[src/rtl/alu_arbiter.sv]
// alu_arbiter: two-requester front end for a single shared combinational ALU.
// Grants one requester at a time (round-robin by default), holds its operands
// on the ALU for one EXEC cycle, then presents the result until the owning
// requester takes it.
//
// Ports:
//   clk, rst_n                 clock, asynchronous active-low reset
//   req_valid/req_ready [1:0]  per-requester request handshake
//   req_op  [2*OPW-1:0]        packed opcodes {op1,op0}
//   req_a/req_b [2*DW-1:0]     packed operands {x1,x0}
//   rsp_valid [1:0]            one-hot response toward the owner
//   rsp_ready [1:0]            per-requester response consumed
//   rsp_data  [DW-1:0]         captured ALU result
//   alu_op/alu_a/alu_b         drive to the shared ALU
//   alu_result [DW-1:0]        combinational ALU result
//   busy                       a transaction is in flight
//
// Build option: define ARB_FIXED_PRIO_EN to make requester 0 always win when
// it is valid; the round-robin pointer is then not built.
module alu_arbiter #(
  parameter int unsigned DW  = 32,
  parameter int unsigned OPW = 5
) (
  input  logic              clk,
  input  logic              rst_n,
  input  logic [1:0]        req_valid,
  output logic [1:0]        req_ready,
  input  logic [2*OPW-1:0]  req_op,
  input  logic [2*DW-1:0]   req_a,
  input  logic [2*DW-1:0]   req_b,
  output logic [1:0]        rsp_valid,
  input  logic [1:0]        rsp_ready,
  output logic [DW-1:0]     rsp_data,
  output logic [OPW-1:0]    alu_op,
  output logic [DW-1:0]     alu_a,
  output logic [DW-1:0]     alu_b,
  input  logic [DW-1:0]     alu_result,
  output logic              busy
);

  typedef enum logic [1:0] {IDLE, EXEC, RESP} state_t;

  state_t          state;
  logic            owner;
  logic [DW-1:0]   a_q;
  logic [DW-1:0]   b_q;
  logic [1:0]      grant;
  logic            accept;
  logic            gidx;

`ifndef ARB_FIXED_PRIO_EN
  // Index of the requester granted most recently; resets to 1 so 0 wins first.
  logic            last;
`endif

  // Grant selection among currently valid requesters.
  always_comb begin
    grant = 2'b00;
`ifdef ARB_FIXED_PRIO_EN
    if (req_valid[0])      grant = 2'b01;
    else if (req_valid[1]) grant = 2'b10;
`else
    case (req_valid)
      2'b01:   grant = 2'b01;
      2'b10:   grant = 2'b10;
      2'b11:   grant = last ? 2'b01 : 2'b10;
      default: grant = 2'b00;
    endcase
`endif
  end

  // Ready must answer req_valid in the same cycle, so it is combinational;
  // gating with rst_n keeps it low while reset is held.
  assign req_ready = (rst_n && (state == IDLE)) ? grant : 2'b00;
  assign accept    = |(req_valid & req_ready);
  assign gidx      = grant[1];
  assign busy      = (state != IDLE);
  assign alu_a     = a_q;
  assign alu_b     = b_q;

  // Transaction FSM with registered outputs.
  always_ff @(posedge clk or negedge rst_n) begin
    if (!rst_n) begin
      state     <= IDLE;
      owner     <= 1'b0;
      a_q       <= '0;
      b_q       <= '0;
      alu_op    <= '0;
      rsp_valid <= 2'b00;
      rsp_data  <= '0;
`ifndef ARB_FIXED_PRIO_EN
      last      <= 1'b1;
`endif
    end else begin
      case (state)
        IDLE: begin
          if (accept) begin
            owner  <= gidx;
            alu_op <= gidx ? req_op[2*OPW-1:OPW] : req_op[OPW-1:0];
            a_q    <= gidx ? req_a[2*DW-1:DW]    : req_a[DW-1:0];
            b_q    <= gidx ? req_b[2*DW-1:DW]    : req_b[DW-1:0];
`ifndef ARB_FIXED_PRIO_EN
            last   <= gidx;
`endif
            state  <= EXEC;
          end
        end
        EXEC: begin
          rsp_data  <= alu_result;
          alu_op    <= '0;
          rsp_valid <= {owner, ~owner};
          state     <= RESP;
        end
        RESP: begin
          // Only the owner's rsp_ready closes the transaction.
          if (rsp_ready[owner]) begin
            rsp_valid <= 2'b00;
            state     <= IDLE;
          end
        end
        default: state <= IDLE;
      endcase
    end
  end

endmodule

[config.mk]
export PLATFORM = asap7
export DESIGN_NAME = alu_arbiter
export DESIGN_NICKNAME = d
export VERILOG_FILES = /design/src/rtl/alu_arbiter.sv
export SDC_FILE = /design/constraint.sdc
export NUM_CORES = 1
export LEC_CHECK = 0
export ABC_AREA = 1
export BUFFER_PORTS_ARGS = -buffer_cell BUFx2_ASAP7_75t_R
export CAP_MARGIN = 20
export CORE_MARGIN = 3
export CORE_UTILIZATION = 50
export CORNER = TC
export CTS_CLUSTER_DIAMETER = 10
export DETAILED_ROUTE_END_ITERATION = 8
export PLACE_DENSITY = 0.82
export SLEW_MARGIN = 5
export SYNTH_ARGS = -nofsm -noshare
export SYNTH_HDL_FRONTEND = slang
export SYNTH_SLANG_ARGS = --single-unit
[constraint.sdc]
# times in ps, capacitances in fF
create_clock -name clk -period 410 [get_ports clk]
set_input_delay 20.5 -clock clk [delete_from_list [all_inputs] [get_ports clk]]
set_output_delay 20.5 -clock clk [all_outputs]
set_load 1 [all_outputs]
======== Word-level counts from Yosys, hierarchy flattened ========
Index checks and enable logic that the tools add are counted.
cells by class
  equality and inequality tests ........... 7
  reduce and logical (&&, ||, !) cells .... 10
  order comparisons ....................... 1
  bitwise logic cells ..................... 2
  multiplexer cells ....................... 14
operators with widths
  cell                                                                           number
  32-bit 2-to-1 mux                                                              2
  2-bit one-hot mux with 3 select lines                                          2
  5-bit 2-to-1 mux                                                               2
  5-bit one-hot mux with 2 select lines                                          1
  2-bit 2-to-1 mux                                                               4
  2-bit AND reduction                                                            4
  2-bit equality test (second input constant)                                    3
  2-bit nonzero test                                                             3
  2-bit by 1-bit equality test with 1-bit output (second input constant)         2
  2-bit inequality test (second input constant)                                  2
  2-bit one-hot mux with 2 select lines                                          1
  2-bit bitwise AND                                                              1
  2-bit zero test                                                                1
  1-bit by 2-bit less-than comparator with 1-bit output (second input constant)  1
  1-bit 2-to-1 mux                                                               2
  2-bit OR reduction                                                             1
  1-bit logical AND                                                              1
  1-bit inverter                                                                 1
word-level totals
  output and inout bits ................... 106
  logic and storage cells ................. 42
  input port bits ......................... 176
  register bits after elaboration ......... 107

======== Logic depth before layout (Yosys ltp) ========
  depth after elaboration ................. 7
  gate-level depth with buffers ........... 7
  mapped depth without buffers ............ 6

======== Least setup slack after synthesis ========
OpenSTA, ideal clock, no wires.
  path kind ............................... reg-to-reg
  start point ............................. register last
  end point ............................... register a_q[26], in the netlist alu_a[26]
  stages on the path, launching flop included .. 7
  data required time ...................... 386.6 ps
  buffers on the path ..................... 2
  clock period less this slack ............ 247.3 ps
  data arrival time ....................... 223.9 ps
  slack ................................... 162.7 ps
  library setup time ...................... 23.4 ps
  cell sequence ........................... DFFASRHQNx1 INVx1 AOI21x1 BUFx3 BUFx3 AOI21x1 AOI21x1
on the way
  word-level cells in the longest chain between the ends .. 6
  elaborated cells on any way between the ends .. 7
  classes of those cells .................. mux: 4; bitwise: 1; reduce/logical: 2
ends and longest elaborated chain
  what                                       RTL line  source
  from (decl)                                53        logic last;
  from (signal assigned)                     103       last <= gidx;
  2-bit 2-to-1 mux (*)                       66        2'b11: grant = last ? 2'b01 : 2'b10;
  2-bit one-hot mux with 3 select lines (*)  63        case (req_valid)
  2-bit 2-to-1 mux                           74        assign req_ready = (rst_n && (state == IDLE)) ? grant : 2'b00;
  2-bit bitwise AND                          75        assign accept = |(req_valid & req_ready);
  2-bit OR reduction                         75
  2-bit AND reduction (no line)              --
  to (signal assigned)                       100       a_q <= gidx ? req_a[2*DW-1:DW] : req_a[DW-1:0];
  to (decl)                                  45        logic [DW-1:0] a_q;
Mark *: on every way between the ends. The rest lies on a longest branch, timed or not.
A chain may end at the register's enable or synchronous reset.

======== Worst setup path after layout ========
  start point ............................. register last
  end point ............................... register a_q[9], in the netlist alu_a[9]
The elaborated chain is that of the path after synthesis.

==> impl_results.html <==
<table>
<tr><th>Metric</th><th>Value</th></tr>
<tr><th colspan="2">Run status</th></tr>
<tr><td>Result of the run</td><td>finished, final reports clean</td></tr>
<tr><th colspan="2">Power</th></tr>
<tr><td>P_leak</td><td>between 90 and 100 nW</td></tr>
<tr><td>PD cells</td><td>12900 nW/um^2</td></tr>
<tr><td>Peak supply drop</td><td>0.00403 V</td></tr>
<tr><td>Total power of the final layout</td><td>1.79 mW</td></tr>
<tr><th colspan="2">Clock tree</th></tr>
<tr><td>Root buffer cell</td><td>BUFx4_ASAP7_75t_R</td></tr>
<tr><td>Hold_buf cts</td><td>222</td></tr>
<tr><td>Cts repair resizes</td><td>0</td></tr>
<tr><td>Depth of the CTS H-tree</td><td>3</td></tr>
<tr><td>Setup repair bufs after CTS</td><td>0</td></tr>
<tr><td>Clock buffer count from CTS</td><td>9</td></tr>
<tr><td>Max Buffers Root-to-Sink</td><td>2</td></tr>
<tr><td>Clock tree from TritonCTS</td><td>done</td></tr>
<tr><td>Count of clock tree sinks</td><td>approximately 110</td></tr>
<tr><td>Clock insertion delay at the later pin of the skew report</td><td>67 ps</td></tr>
<tr><td>Clock transition at the register clock pins on the worst setup and hold paths after CTS</td><td>32 ps</td></tr>
<tr><th colspan="2">Global routing</th></tr>
<tr><td>Global router's overall resource usage</td><td>9.27%</td></tr>
<tr><td>Number of global-route vias before repair</td><td>7647</td></tr>
<tr><td>First-pass GRT wire length</td><td>between 4000 and 5000 um</td></tr>
<tr><td>Global route total overflow</td><td>0</td></tr>
<tr><td>Pin count of the biggest net entering global routing</td><td>104</td></tr>
<tr><th colspan="2">Die</th></tr>
<tr><td>Ports</td><td>282</td></tr>
<tr><td>Number of rows in the core area</td><td>47</td></tr>
<tr><td>Width of the chip</td><td>19.1 um</td></tr>
<tr><td>Core ar.</td><td>166 sq um</td></tr>
<tr><td>Overall die height</td><td>19.1 um</td></tr>
<tr><td>Initial cell density of the core</td><td>52.1%</td></tr>
<tr><td>Die Outline Area</td><td>366 sq um</td></tr>
<tr><th colspan="2">STA</th></tr>
<tr><td>Tcrit/Tclk final</td><td>86.5%</td></tr>
<tr><td>Setup repair after global routing missed its margin</td><td>no</td></tr>
<tr><td>Final min period</td><td>355 ps</td></tr>
<tr><td>Number of max-slew violations in the final report</td><td>0</td></tr>
<tr><td>Max_slew headroom</td><td>40.2%</td></tr>
<tr><td>Final hold viol count</td><td>0</td></tr>
<tr><td>Largest clock skew in the final design</td><td>around 4.7 ps</td></tr>
<tr><td>Slew at the pin with the worst max-slew slack</td><td>191 ps</td></tr>
<tr><td>Highest attainable clock frequency</td><td>2820 MHz</td></tr>
<tr><td>Final setup violation count</td><td>0</td></tr>
<tr><td>Total negative slack</td><td>0 ps</td></tr>
<tr><th colspan="2">Logic synthesis</th></tr>
<tr><td>Top area cells in the synthesized netlist</td><td>DFFASRHQNx1_ASAP7_75t_R, AOI21x1_ASAP7_75t_R, NOR2x1_ASAP7_75t_R, AND2x2_ASAP7_75t_R, INVx1_ASAP7_75t_R</td></tr>
<tr><td>Count of synthesis-stage warnings from yosys</td><td>1</td></tr>
<tr><td>Cell taking the most area after synthesis</td><td>DFFASRHQNx1_ASAP7_75t_R</td></tr>
<tr><td>Post-synthesis register bit count</td><td>roughly 110</td></tr>
<tr><td>Cells after Synth</td><td>~630</td></tr>
<tr><td>Netlist area before placement</td><td>between 80 and 90 sq um</td></tr>
<tr><td>Top cell type's share of synthesized area</td><td>47.0%</td></tr>
<tr><td>Average footprint of a synthesized cell</td><td>0.138 sq um</td></tr>
<tr><td>Distinct cells, synth</td><td>18</td></tr>
<tr><td>Sequential fraction of the synthesis area</td><td>~47%</td></tr>
<tr><th colspan="2">Cells and area</th></tr>
<tr><td>Final standard cell count with taps included and fillers excluded</td><td>approximately 1400</td></tr>
<tr><td>Number of nets in the finished design</td><td>approximately 1500</td></tr>
<tr><td>Top library cells by usage in the layout, fill and taps aside</td><td>BUFx2_ASAP7_75t_R, AOI21x1_ASAP7_75t_R, INVx1_ASAP7_75t_R, DFFASRHQNx1_ASAP7_75t_R, TIEHIx1_ASAP7_75t_R</td></tr>
<tr><td>Final antenna diode count</td><td>0</td></tr>
<tr><td>Fraction of final layout cells with drive strength greater than 1</td><td>52.9%</td></tr>
<tr><td>Synth-to-Final Area Change</td><td>60.5%</td></tr>
<tr><td>Leading cell type in the layout, fill and taps excluded</td><td>BUFx2_ASAP7_75t_R</td></tr>
<tr><td>Final design utilization</td><td>83.6%</td></tr>
<tr><th colspan="2">Worst setup path</th></tr>
<tr><td>Kind of end point of the critical path</td><td>register</td></tr>
<tr><td>Critical path start-end classification</td><td>register to register</td></tr>
<tr><td>Biggest fanout along the worst timing path</td><td>60</td></tr>
<tr><td>Critical Path RT</td><td>around 460 ps</td></tr>
<tr><td>Critical Path Source Type</td><td>register</td></tr>
<tr><td>WP data arrival</td><td>405 ps</td></tr>
<tr><th colspan="2">Placed design</th></tr>
<tr><td>DP Cell Count</td><td>about 1100</td></tr>
<tr><td>HPWL Detailed</td><td>around 2100 um</td></tr>
<tr><td>Port Buffers</td><td>281</td></tr>
<tr><td>Last weighted congestion value of the routability-driven placer</td><td>0.554</td></tr>
<tr><th colspan="2">Route</th></tr>
<tr><td>Drt drc</td><td>0</td></tr>
<tr><td>Post-route antenna net violation count</td><td>0</td></tr>
<tr><td>Final Routed Wirelength</td><td>~3200 um</td></tr>
<tr><td>Starting DRC count in detailed routing</td><td>approximately 160</td></tr>
<tr><td>Drt first pass iters</td><td>4</td></tr>
<tr><td>Mean number of vias per cell</td><td>5.98</td></tr>
<tr><td>Routed WL per cell</td><td>2.23 um</td></tr>
<tr><td>Total number of vias</td><td>8596</td></tr>
<tr><th colspan="2">Job</th></tr>
<tr><td>Count of max-cap constraint violations</td><td>0</td></tr>
<tr><th colspan="2">Min path</th></tr>
<tr><td>Path class of the lowest-slack min-delay path</td><td>primary input to register</td></tr>
</table>
[cell type report]
cell class,instances,area (sq um)
fill,623,27.2
tap,94,2.74
inverter,112,4.91
tie,107,4.68
clock buffer,11,1.33
clock inverter,5,0.714
sequential,107,40.6
timing repair buffer,629,46.5
multi-input combinational,372,37.2
[per-layer routing]
metal	global-route usage [%]	wire, um	vias to the layer above
M4	7.53	575	191
M7	0	0	-
M5	5.76	329	2
M3	16.7	1440	775
M1	-	-	3237
M6	0	1	0
M2	16.2	858	4391
[kinds of logic (layout without fill, tap and decap cells)]
kind of cell / count (synthesis) / after routing / share of synthesized area (%)
AO/OA/AOI/OAI: 179 / 179 / 23.0
buffers and inverters: 148 / 757 / 9.89
flip-flops: 107 / 107 / 47.0
other: 1 / 107 / 0.0507
AND/OR/NAND/NOR: 193 / 193 / 20.1
[synth_stat cells, drive strengths merged]
cell type	count
AO21	35
AND2	64
BUF	36
INV	112
AOI21	132
DFFASRHQN	107
TIEHI	1
NAND3	1
NOR2	106
NAND2	17
OAI22	1
OAI21	11
NOR3	5
[critical path, stage by stage (launching register included)]
cell and delay (ps):
DFFASRHQNx1_ASAP7_75t_R 75, OAI21x1_ASAP7_75t_R 65, BUFx6f_ASAP7_75t_R 49, AND2x2_ASAP7_75t_R 42
AOI21x1_ASAP7_75t_R 10, BUFx2_ASAP7_75t_R 24, AOI21x1_ASAP7_75t_R 11, BUFx2_ASAP7_75t_R 22
[flip-flops by register name, summed over array words and instances (netlist names)]
| name | cells |
|---|---|
| alu_a | 32 |
| alu_b | 32 |
| alu_op | 5 |
| last | 1 |
| owner | 1 |
| rsp_data | 32 |
| rsp_valid | 2 |
| state | 2 |
[power by group]
part,switching [mW],internal [mW]
sequential,0.0720,0.533
combinational,0.524,0.486
clock,0.109,0.0678
total,0.704,1.09
[per-stage QoR]
step | setup WS, ps | instance area, sq um | hold slack [ps]
final | 55.4 | 139 | 0.0734
after global placement | 112 | 112 | 17.0
after global routing | 51.0 | 139 | -1.42
after detailed placement | 106 | 112 | 17.0
after floorplan | 163 | 91.0 | -6.17
after CTS | 79.0 | 130 | -31.3
[final timing paths]
check	cells past startpoint	slack, ps	end	from
max in group asynchronous	5	292	last	rst_n
setup reg to reg	7	55	alu_a[9]	last
hold reg to reg	1	57	rsp_valid[1]	rsp_valid[1]
setup / recovery	7	55	alu_a[9]	last
min in group asynchronous	5	8	rsp_data[17]	rst_n
hold / removal	5	0.07	alu_a[7]	req_a[7]
No activity file was read; power rests on OpenSTA's default activity.
